$ cat config.mk
export PLATFORM = asap7
export DESIGN_NAME = sop_lut_gate_seq
export DESIGN_NICKNAME = d
export VERILOG_FILES = /design/src/rtl/sop_lut_gate_seq.sv
export SDC_FILE = /design/constraint.sdc
export NUM_CORES = 1
export LEC_CHECK = 0
export CORE_ASPECT_RATIO = 1.1
export CORE_UTILIZATION = 45
export CORNER = BC
export CTS_CLUSTER_SIZE = 10
export DETAILED_ROUTE_END_ITERATION = 16
export DONT_BUFFER_PORTS = 1
export PLACE_DENSITY_LB_ADDON = 0.08
export SLEW_MARGIN = 20
export SYNTH_ARGS = -nofsm -noshare
export SYNTH_HDL_FRONTEND = slang
export SYNTH_SLANG_ARGS = --single-unit
$ cat constraint.sdc
# times in ps, capacitances in fF
create_clock -name clk -period 190 [get_ports clk]
set_input_delay 19 -clock clk [delete_from_list [all_inputs] [get_ports clk]]
set_output_delay 19 -clock clk [all_outputs]
set_load 1 [all_outputs]
$ cat src/rtl/sop_lut_gate_seq.sv
// Programmable N-input Boolean function: registered truth-table lookup with a serial
// mask loader and a self-enumerating sweep. Optional macro SOP_LUT_MINTERM_COUNT_EN adds ones_count/is_const.
module sop_lut_gate_seq #(
    parameter int N_IN = 3,
    parameter logic [(2**N_IN)-1:0] DEFAULT_MASK = 8'b0001_0011
) (
    input  logic            clk,
    input  logic            rst,
    input  logic [N_IN-1:0] in_vec,
    input  logic            in_valid,
    output logic            f,
    output logic            f_valid,
    input  logic            cfg_start,
    input  logic            cfg_valid,
    input  logic            cfg_bit,
    output logic            cfg_ready,
    output logic            cfg_done,
    input  logic            sweep_start,
    output logic            sweep_valid,
    output logic [N_IN-1:0] sweep_idx,
    output logic            sweep_f,
    output logic            sweep_done,
    output logic            busy
`ifdef SOP_LUT_MINTERM_COUNT_EN
    ,
    output logic [N_IN:0]   ones_count,
    output logic            is_const
`endif
);
    localparam int D = 2**N_IN;

    typedef enum logic [1:0] {IDLE, LOAD, SWEEP} state_t;

    state_t          state;
    logic [D-1:0]    mask;
    logic [D-1:0]    shadow;
    logic [D-1:0]    merged;
    logic [N_IN:0]   cnt;
    logic [N_IN-1:0] index;
    logic            accept;
    logic            last_bit;

    // cfg_ready is a registered copy of (state == LOAD), so it doubles as the LOAD qualifier
    assign accept   = cfg_valid & cfg_ready;
    assign last_bit = (cnt == (N_IN+1)'(D-1));

    always_comb begin
        merged = shadow;
        merged[cnt[N_IN-1:0]] = cfg_bit;
    end

`ifdef SOP_LUT_MINTERM_COUNT_EN
    function automatic logic [N_IN:0] popcnt(input logic [D-1:0] v);
        logic [N_IN:0] s;
        s = '0;
        for (int k = 0; k < D; k++) s = s + (N_IN+1)'(v[k]);
        return s;
    endfunction

    logic [N_IN:0] merged_pop;
    assign merged_pop = popcnt(merged);
`endif

    // Eval path runs in every state; f holds while in_valid is low
    always_ff @(posedge clk) begin
        if (rst) begin
            f       <= 1'b0;
            f_valid <= 1'b0;
        end else begin
            f_valid <= in_valid;
            if (in_valid) f <= mask[in_vec];
        end
    end

    always_ff @(posedge clk) begin
        if (rst) begin
            state       <= IDLE;
            mask        <= DEFAULT_MASK;
            shadow      <= '0;
            cnt         <= '0;
            index       <= '0;
            cfg_ready   <= 1'b0;
            cfg_done    <= 1'b0;
            sweep_valid <= 1'b0;
            sweep_idx   <= '0;
            sweep_f     <= 1'b0;
            sweep_done  <= 1'b0;
            busy        <= 1'b0;
`ifdef SOP_LUT_MINTERM_COUNT_EN
            ones_count  <= popcnt(DEFAULT_MASK);
            is_const    <= (popcnt(DEFAULT_MASK) == '0) ||
                           (popcnt(DEFAULT_MASK) == (N_IN+1)'(D));
`endif
        end else begin
            cfg_done <= 1'b0;
            case (state)
                IDLE: begin
                    if (cfg_start) begin
                        state     <= LOAD;
                        cnt       <= '0;
                        cfg_ready <= 1'b1;
                        busy      <= 1'b1;
                    end else if (sweep_start) begin
                        // Beat 0 is issued on the start edge itself
                        state       <= SWEEP;
                        busy        <= 1'b1;
                        sweep_valid <= 1'b1;
                        sweep_idx   <= '0;
                        sweep_f     <= mask[0];
                        sweep_done  <= 1'b0;
                        index       <= N_IN'(1);
                    end
                end
                LOAD: begin
                    if (accept) begin
                        shadow <= merged;
                        if (last_bit) begin
                            mask      <= merged;
                            cnt       <= '0;
                            cfg_done  <= 1'b1;
                            cfg_ready <= 1'b0;
                            busy      <= 1'b0;
                            state     <= IDLE;
`ifdef SOP_LUT_MINTERM_COUNT_EN
                            ones_count <= merged_pop;
                            is_const   <= (merged_pop == '0) ||
                                          (merged_pop == (N_IN+1)'(D));
`endif
                        end else begin
                            cnt <= cnt + (N_IN+1)'(1);
                        end
                    end
                end
                SWEEP: begin
                    if (sweep_done) begin
                        state       <= IDLE;
                        busy        <= 1'b0;
                        sweep_valid <= 1'b0;
                        sweep_done  <= 1'b0;
                        sweep_idx   <= '0;
                        sweep_f     <= 1'b0;
                    end else begin
                        sweep_idx  <= index;
                        sweep_f    <= mask[index];
                        sweep_done <= (index == N_IN'(D-1));
                        index      <= index + N_IN'(1);
                    end
                end
                default: state <= IDLE;
            endcase
        end
    end
endmodule
Word level (Yosys, flattened, before mapping)
Index checks and enable logic that the tools add are counted.

storage, ports and cells
  memory bits (read-only) = 0
  memories = 0
  latch bits = 0
  bits of input ports = 10
  register bits = 36
  word-level logic and storage cells = 94
  output and inout port bits = 11
  RAM bits = 0

cells by class
  reduce and logical (&&, ||, !) cells = 15
  bitwise operators = 3
  add/sub/neg operators = 2
  shift-type cells = 0
  multiply operators = 0
  divide/modulo/power cells = 0
  muxes and demuxes = 44
  equal/unequal tests = 12
  $lt $le $gt $ge = 4

operators with widths
  cell                                                                                  number
  3-bit two-way mux                                                                     6
  1-bit two-way mux                                                                     17
  4-bit AND reduction                                                                   4
  2-bit inequality test (second input constant)                                         7
  3-bit by 4-bit < comparator with 1-bit output (second input constant)                 3
  4-bit two-way mux                                                                     3
  3-bit one-hot mux with 2 select lines                                                 2
  2-bit two-way mux                                                                     5
  3-bit AND reduction                                                                   3
  8-bit bitwise mux                                                                     1
  1-bit one-hot mux with 2 select lines                                                 4
  4-bit one-hot mux with 2 select lines                                                 1
  1-bit binary-select mux with 3-bit select                                             2
  2-bit one-hot mux with 3 select lines                                                 1
  5-bit AND reduction                                                                   1
  4-bit by 1-bit adder with 4-bit output (second input constant)                        1
  4-bit by 3-bit == test with 1-bit output (second input constant)                      1
  2-bit nonzero test                                                                    2
  3-bit by 1-bit adder with 3-bit output (second input constant)                        1
  1-bit demux with 3-bit select                                                         1
  3-bit == test (second input constant)                                                 1
  3-bit by 1-bit greater-or-equal comparator with 1-bit output (second input constant)  1
  3-bit inequality test (second input constant)                                         1
  1-bit one-hot mux with 3 select lines                                                 1
  9 further kinds                                                                       10

Logic depth before layout (Yosys ltp)
Gate-level depths: netlist of run 1.

  word-level depth = 5
  gate-level depth with buffers = 8
  gate-level depth less buffers = 5

Worst setup path before layout of run 1
Ideal clock, no wire load.

  kind = reg-to-reg
  start point = register cnt[2]
  end point = register mask[6]
  data arrival time = 162.2 ps
  cell stages (with the launch flop) = 8
  required time = 175.1 ps
  slack = 12.8 ps
  period minus slack after synthesis = 177.2 ps
  buffers on the path = 2
  library setup time = 14.9 ps
  cells stage by stage = DFFHQNx1 INVx1 AND3x1 BUFx6f NAND2x2 BUFx6f AO221x1 INVx2

on the way
  longest elaborated chain between the ends = 5
  elaborated cells between the ends (all ways) = 8
  classes of those cells = order compare: 2; eq/ne: 1; mux: 3; reduce/logical: 2

RTL lines
  item                                                                                                                                                 line  text
  start, declared                                                                                                                                      38    logic [N_IN:0] cnt;
  start signal, assigned                                                                                                                               130   cnt <= cnt + (N_IN+1)'(1);
  3-bit by 4-bit < comparator with 1-bit output (not written as such) or 3-bit by 1-bit greater-or-equal comparator with 1-bit output (tied branches)  49    merged[cnt[N_IN-1:0]] = cfg_bit;
  1-bit logical AND (not written as such)                                                                                                              49
  1-bit two-way mux (not written as such)                                                                                                              49
  1-bit demux with 3-bit select                                                                                                                        49
  8-bit bitwise mux                                                                                                                                    49
  end signal, assigned                                                                                                                                 118   mask <= merged;
  end, declared                                                                                                                                        35    logic [D-1:0] mask;

Parallel ways exist; a longest one is shown, timed or not.
A chain may end at the register's enable or synchronous reset.

Worst setup path after layout of run 1
  start point = register state[1]
  end point = register shadow[4]

on the way
  longest elaborated chain between the ends = 2

RTL lines
  item                                      line  text
  start, declared                           34    state_t state;
  start signal, assigned                    77    state <= IDLE;
  start signal, assigned                    99    state <= LOAD;
  start signal, assigned                    105   state <= SWEEP;
  2-bit by 1-bit == test with 1-bit output  96    case (state)
  2-bit AND reduction (no line)             --
  end signal, assigned                      116   shadow <= merged;
  end, declared                             36    logic [D-1:0] shadow;

No other way between the ends.

==> results, run 1 <==
- The post-route non-filler standard cell count is between 200 and 300.
- After synthesis the netlist holds a flip-flop and latch count of 35.
- The number of buffers inserted by hold repair at cts is 7.
- For this run, the share of the core covered by cells in the final layout is a little over half.
- The net count of the mapped netlist is 230.
- The floorplan step set the die width to a little over 9 um.
- The fraction of the cycle the final worst path needs is roughly nine tenths.
- The first global-routing pass estimated ~810 um of wire.
- The finished cells cover 30.1 um^2.
- The flow ran to the end, and the final reports show no timing, DRC or antenna violations.
- The detail-routed net length per standard cell is 1.64 um.
- Counting along the longest clock path gives a buffer depth of 2.
- Before antenna repair, the detailed router went through 3 iterations.
- The cell count after synthesis came out at 220.
- The net count of the finished layout is roughly 240.
- TritonCTS built the clock tree.
- Setup repair after global routing left no endpoint under its margin.
- The M2 track demand over resource in global routing is about an eighth.
- STA classifies the critical path startpoint as a flop.
- At the worst endpoint, the required time is approximately 230 ps.
- The clock slew at the register clock pins of the worst setup and hold paths is around 28 ps.
- The row count is 29.
- The most instantiated flip-flop cell in the synthesis netlist is DFFHQNx1_ASAP7_75t_R.
- For this configuration, the core starts out at a cell density of between 40% and 50%.
- The remaining routing DRC violations is 0.
- In this run the worst path has a maximum fanout of 12.
- For this design the top-level I/O count stands at 21.
- The source-to-sink clock delay at the later pin of the worst-skew pair is about 40 ps.
- In this run the post-CTS setup repair buffer count came out at 0.
- At the pin with the least slew margin, the transition time is about 94 ps.
- The number of antenna diodes in the final layout is 0.
- The congestion estimate from routability-driven global placement came to between 0.5 and 0.6.
- In this run the most used layer during global routing was M3.
- The total placed instance area is roughly 28 um^2.
- The ratio of cells with drive above 1 in the final layout is between 20% and 30%.
- The biggest cell delay along the critical path is between 50 and 60 ps.
- The die covers ~94 um^2.
- The CTS H-tree depth is 2.
- The final period demand of the worst path is between 150 and 200 ps.
- Compared with the post-synthesis result, the final layout area differs by 12.8%.
- The arrival time of data at the critical path endpoint is between 200 and 250 ps.
- The cell area after technology mapping is ~27 um^2.
- The first-iteration detailed-routing DRC count is 39.
- The total clock buffers created by CTS is 5.
- Setup slack closes at between 15 and 20 ps.
- The hold violation total from the final report is 0.
- Once detail routing completed, the nets flagged for antenna violations numbered 0.
- The overall fraction of global-route tracks in use is 6.59%.
- The number of buffers and inverters on the critical path is 2.
- The largest vdd supply drop is ~0.0047 V.
- The master cell of the clock root buffer is BUFx2_ASAP7_75t_R.
- The sink count of the clock tree is 35.
- The M4 routing resource usage after global routing is between 2 and 2.5%.
- The maximum clock skew at final layout is around 3.6 ps.
- Counting tap cells, the placed design contains a total of between 200 and 300 instances.
- The M3 global-route usage is approximately 14%.
- Summed over all nets, the half-perimeter wirelength after detailed placement is approximately 350 um.
- The worst slack at placement is between 15 and 20 ps.
- The kind of path behind the tightest hold check is input pin to flop.
- The setup TNS is 0 ps.
- Detailed routing inserted a total of 1873 vias.
- The maximum number of pins on one net before global-route repair is 21.
- The vertical die dimension is just over 10 um.
- After floorplanning, the core was sized to cover ~57 um^2.
- Of the synthesized area, sequential elements account for between 30% and 40%.
- The critical path goes through INVx4 -> OR4x1 -> BUFx3 -> OR3x1 -> OA211x2.
- The max-slew violation count was 0.
- The leakage power total is approximately 19 nW.
- Each instance of the synthesized netlist takes up on average ~0.12 um^2.
- The headroom to the max-slew limit is between 70% and 80%.
- The total of warnings raised by yosys is 1.
- For this design, the slowest cell found on the critical path is DFFHQNx1_ASAP7_75t_R.
- After global routing the overflow that remains totals 0.
- The endpoint class of the critical path is a flop.
- Synthesis instantiated 30 different standard cells from the library.
- The quantity of I/O buffers inserted on ports is 0.
- The maximum clock frequency is about 5800 MHz.
- Setup violations remaining at the end of the flow were counted as 0.
- The tool flagged a number of max-cap violations equal to 0.
- The post-synthesis async set-or-reset flop share is 0%.
- The mean number of vias per cell is ~6.4.
- After detailed routing, the total wire length is 477 um.
- The number of gates given a new drive strength after cts is 0.
- The critical setup path kind is flop to flop.
- The via count of the first global-routing pass is around 1900.
- The power density over cell area is between 20000 and 25000 nW/um^2.
- The family with the most delay on the worst path is flip-flops.
layer usage:
layer  routed length [um]  up-vias
M2                    182     1000
M4                     27       24
M1                      -      770
M7                      0        -
M5                     25        0
M3                    241       79
M6                      0        0
power breakdown:
part,internal (mW),switching [mW]
Clock,0.211,0.106
Combinational,0.0377,0.0398
Sequential,0.288,0.00668
cell usage after synthesis (2+ instances only):
library cell	count	area [um^2]
AOI211x1_ASAP7_75t_R	2	0.350
BUFx6f_ASAP7_75t_R	4	0.583
INVx1_ASAP7_75t_R	34	1.49
DFFHQNx1_ASAP7_75t_R	35	10.2
OR3x1_ASAP7_75t_R	14	1.22
AO21x2_ASAP7_75t_R	2	0.204
AND2x2_ASAP7_75t_R	8	0.700
AOI21x1_ASAP7_75t_R	7	0.816
OR4x1_ASAP7_75t_R	6	0.612
AO21x1_ASAP7_75t_R	19	1.66
OA211x2_ASAP7_75t_R	19	2.22
OAI21x1_ASAP7_75t_R	4	0.467
BUFx3_ASAP7_75t_R	3	0.262
OA21x2_ASAP7_75t_R	4	0.408
BUFx2_ASAP7_75t_R	6	0.437
NOR2x1_ASAP7_75t_R	7	0.612
OR2x2_ASAP7_75t_R	3	0.262
OAI22x1_ASAP7_75t_R	2	0.292
AND3x1_ASAP7_75t_R	13	1.14
NAND2x1_ASAP7_75t_R	17	1.49
AND4x1_ASAP7_75t_R	2	0.204
metrics by stage:
stage               hold slack [ps]  total power, mW
global placement               17.2            0.376
CTS                            1.03            0.692
floorplan                      21.0            0.374
global route                  0.722            0.703
finish                         1.38            0.690
detailed placement             18.1            0.377
kinds of logic (layout without fill, tap and decap cells):
kind of cell           count (synthesis)  count (layout)  synth area share, %
AO/OA/AOI/OAI                         61              61                 25.0
XOR/XNOR                               1               1                0.600
buffers and inverters                 49              62                 10.9
flip-flops                            35              35                 38.2
AND/OR/NAND/NOR                       74              74                 25.3
cells in the final DEF, fill, tap and decap left out:
cell type and n:
BUFx2_ASAP7_75t_R 12, AND2x2_ASAP7_75t_R 8, AO221x1_ASAP7_75t_R 1, XNOR2x2_ASAP7_75t_R 1
OA21x2_ASAP7_75t_R 4, AND4x2_ASAP7_75t_R 1, AOI21x1_ASAP7_75t_R 7, NAND2x1_ASAP7_75t_R 17
BUFx12_ASAP7_75t_R 1, AO21x2_ASAP7_75t_R 2, INVx4_ASAP7_75t_R 1, NOR2x1_ASAP7_75t_R 7
AOI211x1_ASAP7_75t_R 2, DFFHQNx1_ASAP7_75t_R 35, NAND2x2_ASAP7_75t_R 1, OR4x1_ASAP7_75t_R 6
AND5x1_ASAP7_75t_R 1, AND3x1_ASAP7_75t_R 13, OA211x2_ASAP7_75t_R 19, OR2x2_ASAP7_75t_R 3
NOR2x2_ASAP7_75t_R 1, BUFx24_ASAP7_75t_R 2, AND4x1_ASAP7_75t_R 2, INVx1_ASAP7_75t_R 34
OAI21x1_ASAP7_75t_R 4, INVx2_ASAP7_75t_R 1, OAI22x1_ASAP7_75t_R 2, OR3x1_ASAP7_75t_R 14
BUFx3_ASAP7_75t_R 10, AO21x1_ASAP7_75t_R 19, AO32x1_ASAP7_75t_R 1, BUFx6f_ASAP7_75t_R 1
registers in the layout (all words and copies together) (netlist names), 2 cells and up:
register   count
state          2
index          3
cnt            4
shadow         7
mask           8
sweep_idx      3
worst paths after layout:
kind	cells past startpoint	slack [ps]	from	end
max	5	17	state[1]	shadow[4]
min	2	1	in_vec[0]	f
max reg2reg	5	17	state[1]	shadow[4]
min reg2reg	1	42	shadow[6]	shadow[6]
final cells by class:
cell class                      count  area (um^2)
Clock buffer                        8         1.47
Fill cell                         316         26.9
Inverter                           36         1.63
Multi-Input combinational cell    136         13.6
Sequential cell                    35         10.2
Tap cell                           58         1.69
Timing Repair Buffer               18         1.53
Power figures use the tool's default switching activity.
==> run 2: changes to the inputs <==
--- a/config.mk
+++ b/config.mk
@@ -6,6 +6,8 @@
 export NUM_CORES = 1
 export LEC_CHECK = 0
+export CELL_PAD_IN_SITES_DETAIL_PLACEMENT = 1
+export CELL_PAD_IN_SITES_GLOBAL_PLACEMENT = 2
 export CORE_ASPECT_RATIO = 1.1
-export CORE_UTILIZATION = 45
+export CORE_UTILIZATION = 40
 export CORNER = BC
 export CTS_CLUSTER_SIZE = 10
@@ -13,4 +15,5 @@
 export DONT_BUFFER_PORTS = 1
 export PLACE_DENSITY_LB_ADDON = 0.08
+export RECOVER_POWER = 50
 export SLEW_MARGIN = 20
 export SYNTH_ARGS = -nofsm -noshare
==> constraint.sdc (replaced) <==
# times in ps, capacitances in fF
create_clock -name clk -period 190 [get_ports clk]
set_input_delay 38 -clock clk [delete_from_list [all_inputs] [get_ports clk]]
set_output_delay 38 -clock clk [all_outputs]
set_load 1 [all_outputs]
==> run 2 against run 1 <==
Net effect: first-iteration DRC count grew 2.6%; total power shrank 0.24%; non-clock buffer count shrank 3; via count grew 2.5%; clock skew grew 1.7 ps; cell area shrank 0.58%; clock power is essentially flat; worst hold slack gained 1.9 ps; routed wire length grew 15%; sequential share of layout area grew 0.20 points; largest cell class unchanged.
==> results, run 2 (synthesized netlist as in run 1, its figures left out) <==
- The effective utilization at floorplan is 41.3%.
- Routability-driven placement finished with a final weighted congestion of about 0.51.
- The top cell types in the final layout, fill and taps aside, are 35 x DFFHQNx1_ASAP7_75t_R, 34 x INVx1_ASAP7_75t_R, 19 x AO21x1_ASAP7_75t_R, 19 x OA211x2_ASAP7_75t_R, 17 x NAND2x1_ASAP7_75t_R.
- Entering global routing, the biggest net connects 21 pins.
- The layout-stage area growth over the synthesis result is 12.1%.
- Static timing analysis puts the maximum clock frequency at ~5400 MHz.
- The first TritonRoute pass finished after 4 iterations.
- The required time of the critical path is around 220 ps.
- In the final design database the tool counted 239 nets.
- The endpoint class of the critical path is a flop.
- The max-capacitance violation count is 0.
- The area of the multi-input gates is around 14 um^2.
- For the pin with the worst max-slew slack, the measured transition is around 100 ps.
- Adding up every negative setup slack in the final design gives 0 ps.
- The via count of the first global-routing pass is approximately 1900.
- Registers take around 10 um^2.
- Post-CTS timing repair inserted 0 buffers for setup.
- The first-pass GRT wire length is just under 900 um.
- The sum of net half-perimeters after detailed placement is approximately 390 um.
- With fillers left out, the area of the finished cells amounts to roughly 30 um^2.
- Summed over all nets, wire length on M3 after detailed routing comes to 277 um.
- The power density over cell area is approximately 23000 nW/um^2.
- The critical setup path kind is flop to flop.
- In the routed layout, each cell is associated on average with a via count of 6.58.
- After detailed routing, the average wire length per cell comes to around 1.9 um.
- The vertical die dimension is 10.6 um.
- The slowest stage of the critical path is the DFFHQNx1_ASAP7_75t_R cell.
- The sink count of the clock tree is 35.
- The final antenna diode count is 0.
- The remaining routing DRC violations is 0.
- The routed design uses 22 um of M4 wire.
- Including well taps, the total number of placed cells is 279.
- The maximum number of buffers from clock root to sink is 2.
- Traced cell by cell, the critical path runs through INVx4 -> OR4x1 -> BUFx3 -> OR4x1 -> AOI21x1.
- The number of vias after detailed routing is roughly 1900.
- For this block, the initial DRC count from the detailed router was 40.
- The layout has ~440 filler cells.
- Of the available clock period, the critical path in the final layout requires around 97%.
- For this run the aggregate overflow at the end of global routing stands at 0.
- Summing all placed instances gives a cell area of around 28 um^2.
- In this run the count of I/O pins placed on the die edge is 21.
- The clock slew at the register clock pins of the worst setup and hold paths is just over 30 ps.
- After the flow finishes, the layout carries non-filler instances totaling ~290.
- The highest metal layer with signal wires is M5.
- For this block, wires on M2 add up to roughly 230 um.
- The register bank with the most flops is mask.
- The largest vdd supply drop is approximately 0.0061 V.
- For this run, the share of the core covered by cells in the final layout is between 40% and 50%.
- TritonCTS built the clock tree.
- The kind of path behind the tightest hold check is input pin to flop.
- The final wirelength is around 550 um.
- The maximum clock skew at final layout is 5.34 ps.
- The final period demand of the worst path is 184 ps.
- The count of antenna-violating nets left after detailed routing is 0.
- For the worst setup path, the data arrival time is 212 ps.
- The CTS H-tree depth is 2.
- In the final layout, the share of cells above drive strength 1 is 28.3%.
- The max-slew violation count is 0.
- The setup violation total in the final timing report is 0.
- The largest fanout on the critical path is 13.
- The full die area is 104 um^2.
- In the final layout, the registers with the most flip-flops are mask x8, shadow x7, cnt x4.
- The run finished with clean final reports.
- Setup repair after global routing left no endpoint under its margin.
- The startpoint type of the worst setup path is a flop.
- The leakage power total is roughly 19 nW.
- The hold violation total from the final report is 0.
- Buffers inserted during clock tree synthesis total 5.
- Across all setup checks in the final design, the least slack found is ~6.1 ps.
- After floorplanning, the core was divided into 31 placement rows.
- Headroom to the max-slew limit came out at between 60% and 70%.
- The flip-flop count of the largest register, all copies and words added is 8.
- The source-to-sink clock delay at the later pin of the worst-skew pair is between 40 and 50 ps.
- The tree is rooted in a BUFx2_ASAP7_75t_R.
- The library cell used most frequently in the layout, excluding fill and tap cells, is DFFHQNx1_ASAP7_75t_R.
- The die width is 9.79 um.
- The quantity of I/O buffers inserted on ports is 0.
- The biggest cell delay along the critical path is ~64 ps.
- The core box area is 64.6 um^2.
- The overall fraction of global-route tracks in use is ~6.7%.
- Timing analysis after detailed placement gives a worst setup slack of around 7 ps.
- The most numerous cell on the critical path is OR4x1_ASAP7_75t_R.
run 2: cell count changes in the layout (fill, tap and decap cells not counted), sizes merged:
cell	delta
BUF	-3
run 2: worst max-delay path, delay by kind of cell (launching register included):
| kind | cells | cell delay [ps] |
|---|---|---|
| buffers and inverters | 2 | 35 |
| DFF | 1 | 64 |
| AOI/OAI and AO/OA | 1 | 9 |
| and+or+nand+nor | 2 | 61 |
run 2: routing by layer:
metal	track usage [%]	up-vias
M7	0	-
M6	0	0
M5	2.31	0
M4	1.75	19
M3	14.4	63
M2	13.9	1074
M1	-	764
run 2: what timing repair did:
item / 4_1_cts / 5_1_grt
hold endpoints to repair: 10 / 1
hold buffers: 4 / 1
resized for setup: 0 / 0
run 2: stage by stage:
step / hold slack (ps) / power (mW)
floorplan: 38.2 / 0.374
global placement: 37.0 / 0.375
detailed placement: 37.4 / 0.376
CTS: 1.33 / 0.691
global route: 1.03 / 0.704
finish: 3.23 / 0.688
run 2: cell type report:
| cell class | instances | share of cell area [%] |
|---|---|---|
| sequential | 35 | 34.1 |
| tap | 62 | 6.03 |
| inverter | 36 | 5.45 |
| clock buffer | 8 | 4.91 |
| multi-input combinational | 136 | 45.4 |
| timing repair buffer | 15 | 4.14 |
run 2: power by group:
group | total (mW) | switching [mW] | internal, mW
sequential | 0.296 | 0.00801 | 0.288
combinational | 0.0736 | 0.0376 | 0.0360
clock | 0.318 | 0.107 | 0.211
total | 0.688 | 0.153 | 0.535
run 2: final timing paths:
kind,start,end,slack [ps],cells past startpoint
worst min-delay path,in_valid,f,3,2
worst max-delay path,state[1],cnt[1],6,5
worst max register to register,state[1],cnt[1],6,5
worst min register to register,shadow[6],shadow[6],42,1
==> run 3: changes to the inputs <==
- CELL_PAD_IN_SITES_DETAIL_PLACEMENT: 1 -> 2
==> run 3 against run 2 <==
Net effect: die area is the same; global-route usage grew 0.31 points; core utilization shrank 1.5 points; clock power fell by 49%; via count down 1.9%; flip-flop and latch count stayed put; non-clock buffer count shrank 2; cell area is 3.2% lower; worst hold slack got worse by 0.49 ps; count of clock-buffer cells in the layout is the same; total power fell by 23%; largest cell class unchanged.
==> results, run 3 (synthesized netlist as in run 1, its figures left out) <==
- The vertical die dimension is 10.6 um.
- The remaining routing DRC violations is 0.
- The total clock buffers created by CTS is 5.
- The die width is approximately 9.8 um.
- The flow ran to the end, and the final reports show no timing, DRC or antenna violations.
- The clock tree synthesis step divided the H-tree into 2 levels.
- For the worst-skew pair, the clock arrives at the later sink with an insertion delay of roughly 38 ps.
- Dividing total power by cell area gives a power density of approximately 18000 nW/um^2.
- For the final database, setup skew stands at 2.71 ps.
- The worst hold margin is roughly 2.7 ps.
- The arrival time of data at the critical path endpoint is around 220 ps.
- The final wirelength is 559 um.
- The maximum number of pins on one net before global-route repair is 21.
- The number of primary I/O pins is 21.
- The critical path buffer and inverter count is 2.
- The overall fraction of global-route tracks in use is between 7 and 8%.
- The TritonCTS clock tree is done.
- The analysis attributes to cell leakage a power of about 18 nW.
- At the pin with the least slew margin, the transition time is ~100 ps.
- The initialized floorplan defines 31 standard-cell rows.
- The initial utilization of the core area, before any placement, comes to between 40% and 50%.
- The overall overflow remaining after global route is 0.
- Max-cap violations in this run came to 0.
- The register bank with the most flops is mask.
- Headroom to the max-slew limit came out at roughly 70%.
- In this run, flip-flops and latches consume a little under three fifths of the power.
- The total placed instance area is 28.1 um^2.
- The layout-stage area growth over the synthesis result is 8.57%.
- The final design instance area without fill is just under 30 um^2.
- Cells with a size suffix above 1 make up 27.6% of the layout.
- At the worst endpoint, the required time is around 230 ps.
- Clock-pin slew was measured on the worst setup and hold paths at 24 ps.
- The count of antenna-violating nets left after detailed routing is 0.
- The core box area is around 65 um^2.
- The largest registers in the layout are mask x8, shadow x7, cnt x4.
- The congestion estimate from routability-driven global placement came to approximately 0.51.
- The repair_antennas step left the layout with diodes totalling 0.
- The mean number of vias per cell is ~6.5.
- The post-CTS setup repair buffer count is 0.
- The full die area is about 100 um^2.
- Setup repair after global routing left no endpoint under its margin.
- The sink count of the clock tree is 35.
- Walking the worst path, the cells encountered are INVx4 -> OR4x1 -> BUFx3 -> OR3x1 -> OA211x2.
- The cell internal power dissipation is 0.390 mW.
- The count of placed standard cells including taps is 279.
- The most common library cell in the layout ignoring fill and taps is DFFHQNx1_ASAP7_75t_R.
- The setup TNS is 0 ps.
- Summed over all nets, the switching power comes to about 0.14 mW.
- In the layout the commonest cells are 35 x DFFHQNx1_ASAP7_75t_R, 34 x INVx1_ASAP7_75t_R, 19 x AO21x1_ASAP7_75t_R, 19 x OA211x2_ASAP7_75t_R, 17 x NAND2x1_ASAP7_75t_R.
- The largest fanout on the critical path is 13.
- The via count of the first global-routing pass was 1928.
- The family with the most delay on the worst path is flip-flops.
- Net switching is 26.5% of the power.
- The first-iteration detailed-routing DRC count is 42.
- The sum of net half-perimeters after detailed placement is 419 um.
- STA classifies the critical path startpoint as a flop.
- Across the VDD grid, the largest voltage drop is roughly 0.0028 V.
- The number of vias after detailed routing is ~1900.
- The logic gate share of total power is a little over an eighth.
- The worst setup path is captured at a flop.
- The register with the most flip-flops in the layout has 8 of them.
- The iteration count of the initial detailed-routing pass is 4.
- Excluding fillers, the count of instances in the completed layout stands at 290.
- The setup violation total in the final timing report is 0.
- The total design power is roughly 0.53 mW.
- The cell with the largest stage delay on the worst path is DFFHQNx1_ASAP7_75t_R.
- The tightest min-delay check is of the input pin to flop type.
- The max-slew violation count came to 0.
- The maximum number of buffers from clock root to sink is 2.
- In the finished design, the share of the clock period the worst path needs comes to 95.2%.
- The master cell of the clock root buffer is BUFx2_ASAP7_75t_R.
- The hold violation total from the final report is 0.
- The quantity of I/O buffers inserted on ports is 0.
- The net count of the finished layout is around 240.
- The clock network is responsible for a little under a third of the overall power.
- The critical path in this run is classified as flop to flop.
- After layout, the minimum clock period comes to roughly 180 ps.
- The first-pass GRT wire length is about 930 um.
- The maximum clock frequency is 5530 MHz.
- After detailed routing, the average wire length per cell comes to a little under 2 um.
- The largest single stage delay on the critical path is 64 ps.
## run 3: changes by cell type in the layout (fill, tap and decap cells not counted)
cell	delta
BUFx24_ASAP7_75t_R	-2
BUFx4f_ASAP7_75t_R	+2
BUFx12_ASAP7_75t_R	-1
BUFx2_ASAP7_75t_R	-1
## run 3: path summary, 6_finish.rpt
path | startpoint | to | slack, ps | cells past startpoint
setup / recovery | state[1] | shadow[4] | 9 | 5
hold / removal | rst | mask[5] | 3 | 2
setup reg to reg | state[1] | shadow[4] | 9 | 5
hold reg to reg | shadow[6] | shadow[6] | 41 | 1
## run 3: cell type report
| type | instances | area, um^2 |
|---|---|---|
| fill | 431 | 35.6 |
| tap | 62 | 1.81 |
| inverter | 36 | 1.63 |
| timing repair buffer | 13 | 1.09 |
| sequential | 35 | 10.2 |
| clock buffer | 8 | 0.671 |
| multi-input combinational | 136 | 13.6 |
## run 3: layer usage
metal  wire, um  track usage, %  part of all wire [%]  vias up
M3          292            15.9                    52       53
M5           18            2.06                   3.2        0
M6            0               0                     0        0
M4           24            1.98                   4.3       19
M2          223            13.8                    40     1051
M7            0               0                     0        -
M1            -               -                     -      760
## run 3: repair_timing
item | in CTS | in global routing
hold endpoints to repair | 9 | 0
gates resized for setup | 0 | 0
hold buffers | 3 | 0
## run 3: stage by stage
stage,setup slack [ps],utilization [%]
floorplan,12.8,-
global placement,10.7,43.5
finish,9.17,44.9
CTS,10.2,44.9
detailed placement,5.18,43.5
global route,5.90,44.9
## run 3: power groups by stage
stage | clock network [mW] | registers [mW] | logic, mW
after floorplan | 0 | 0.305 | 0.0690
after global placement | 0 | 0.307 | 0.0683
after detailed placement | 0 | 0.307 | 0.0695
after CTS | 0.165 | 0.296 | 0.0730
after global routing | 0.175 | 0.297 | 0.0760
final | 0.163 | 0.296 | 0.0724
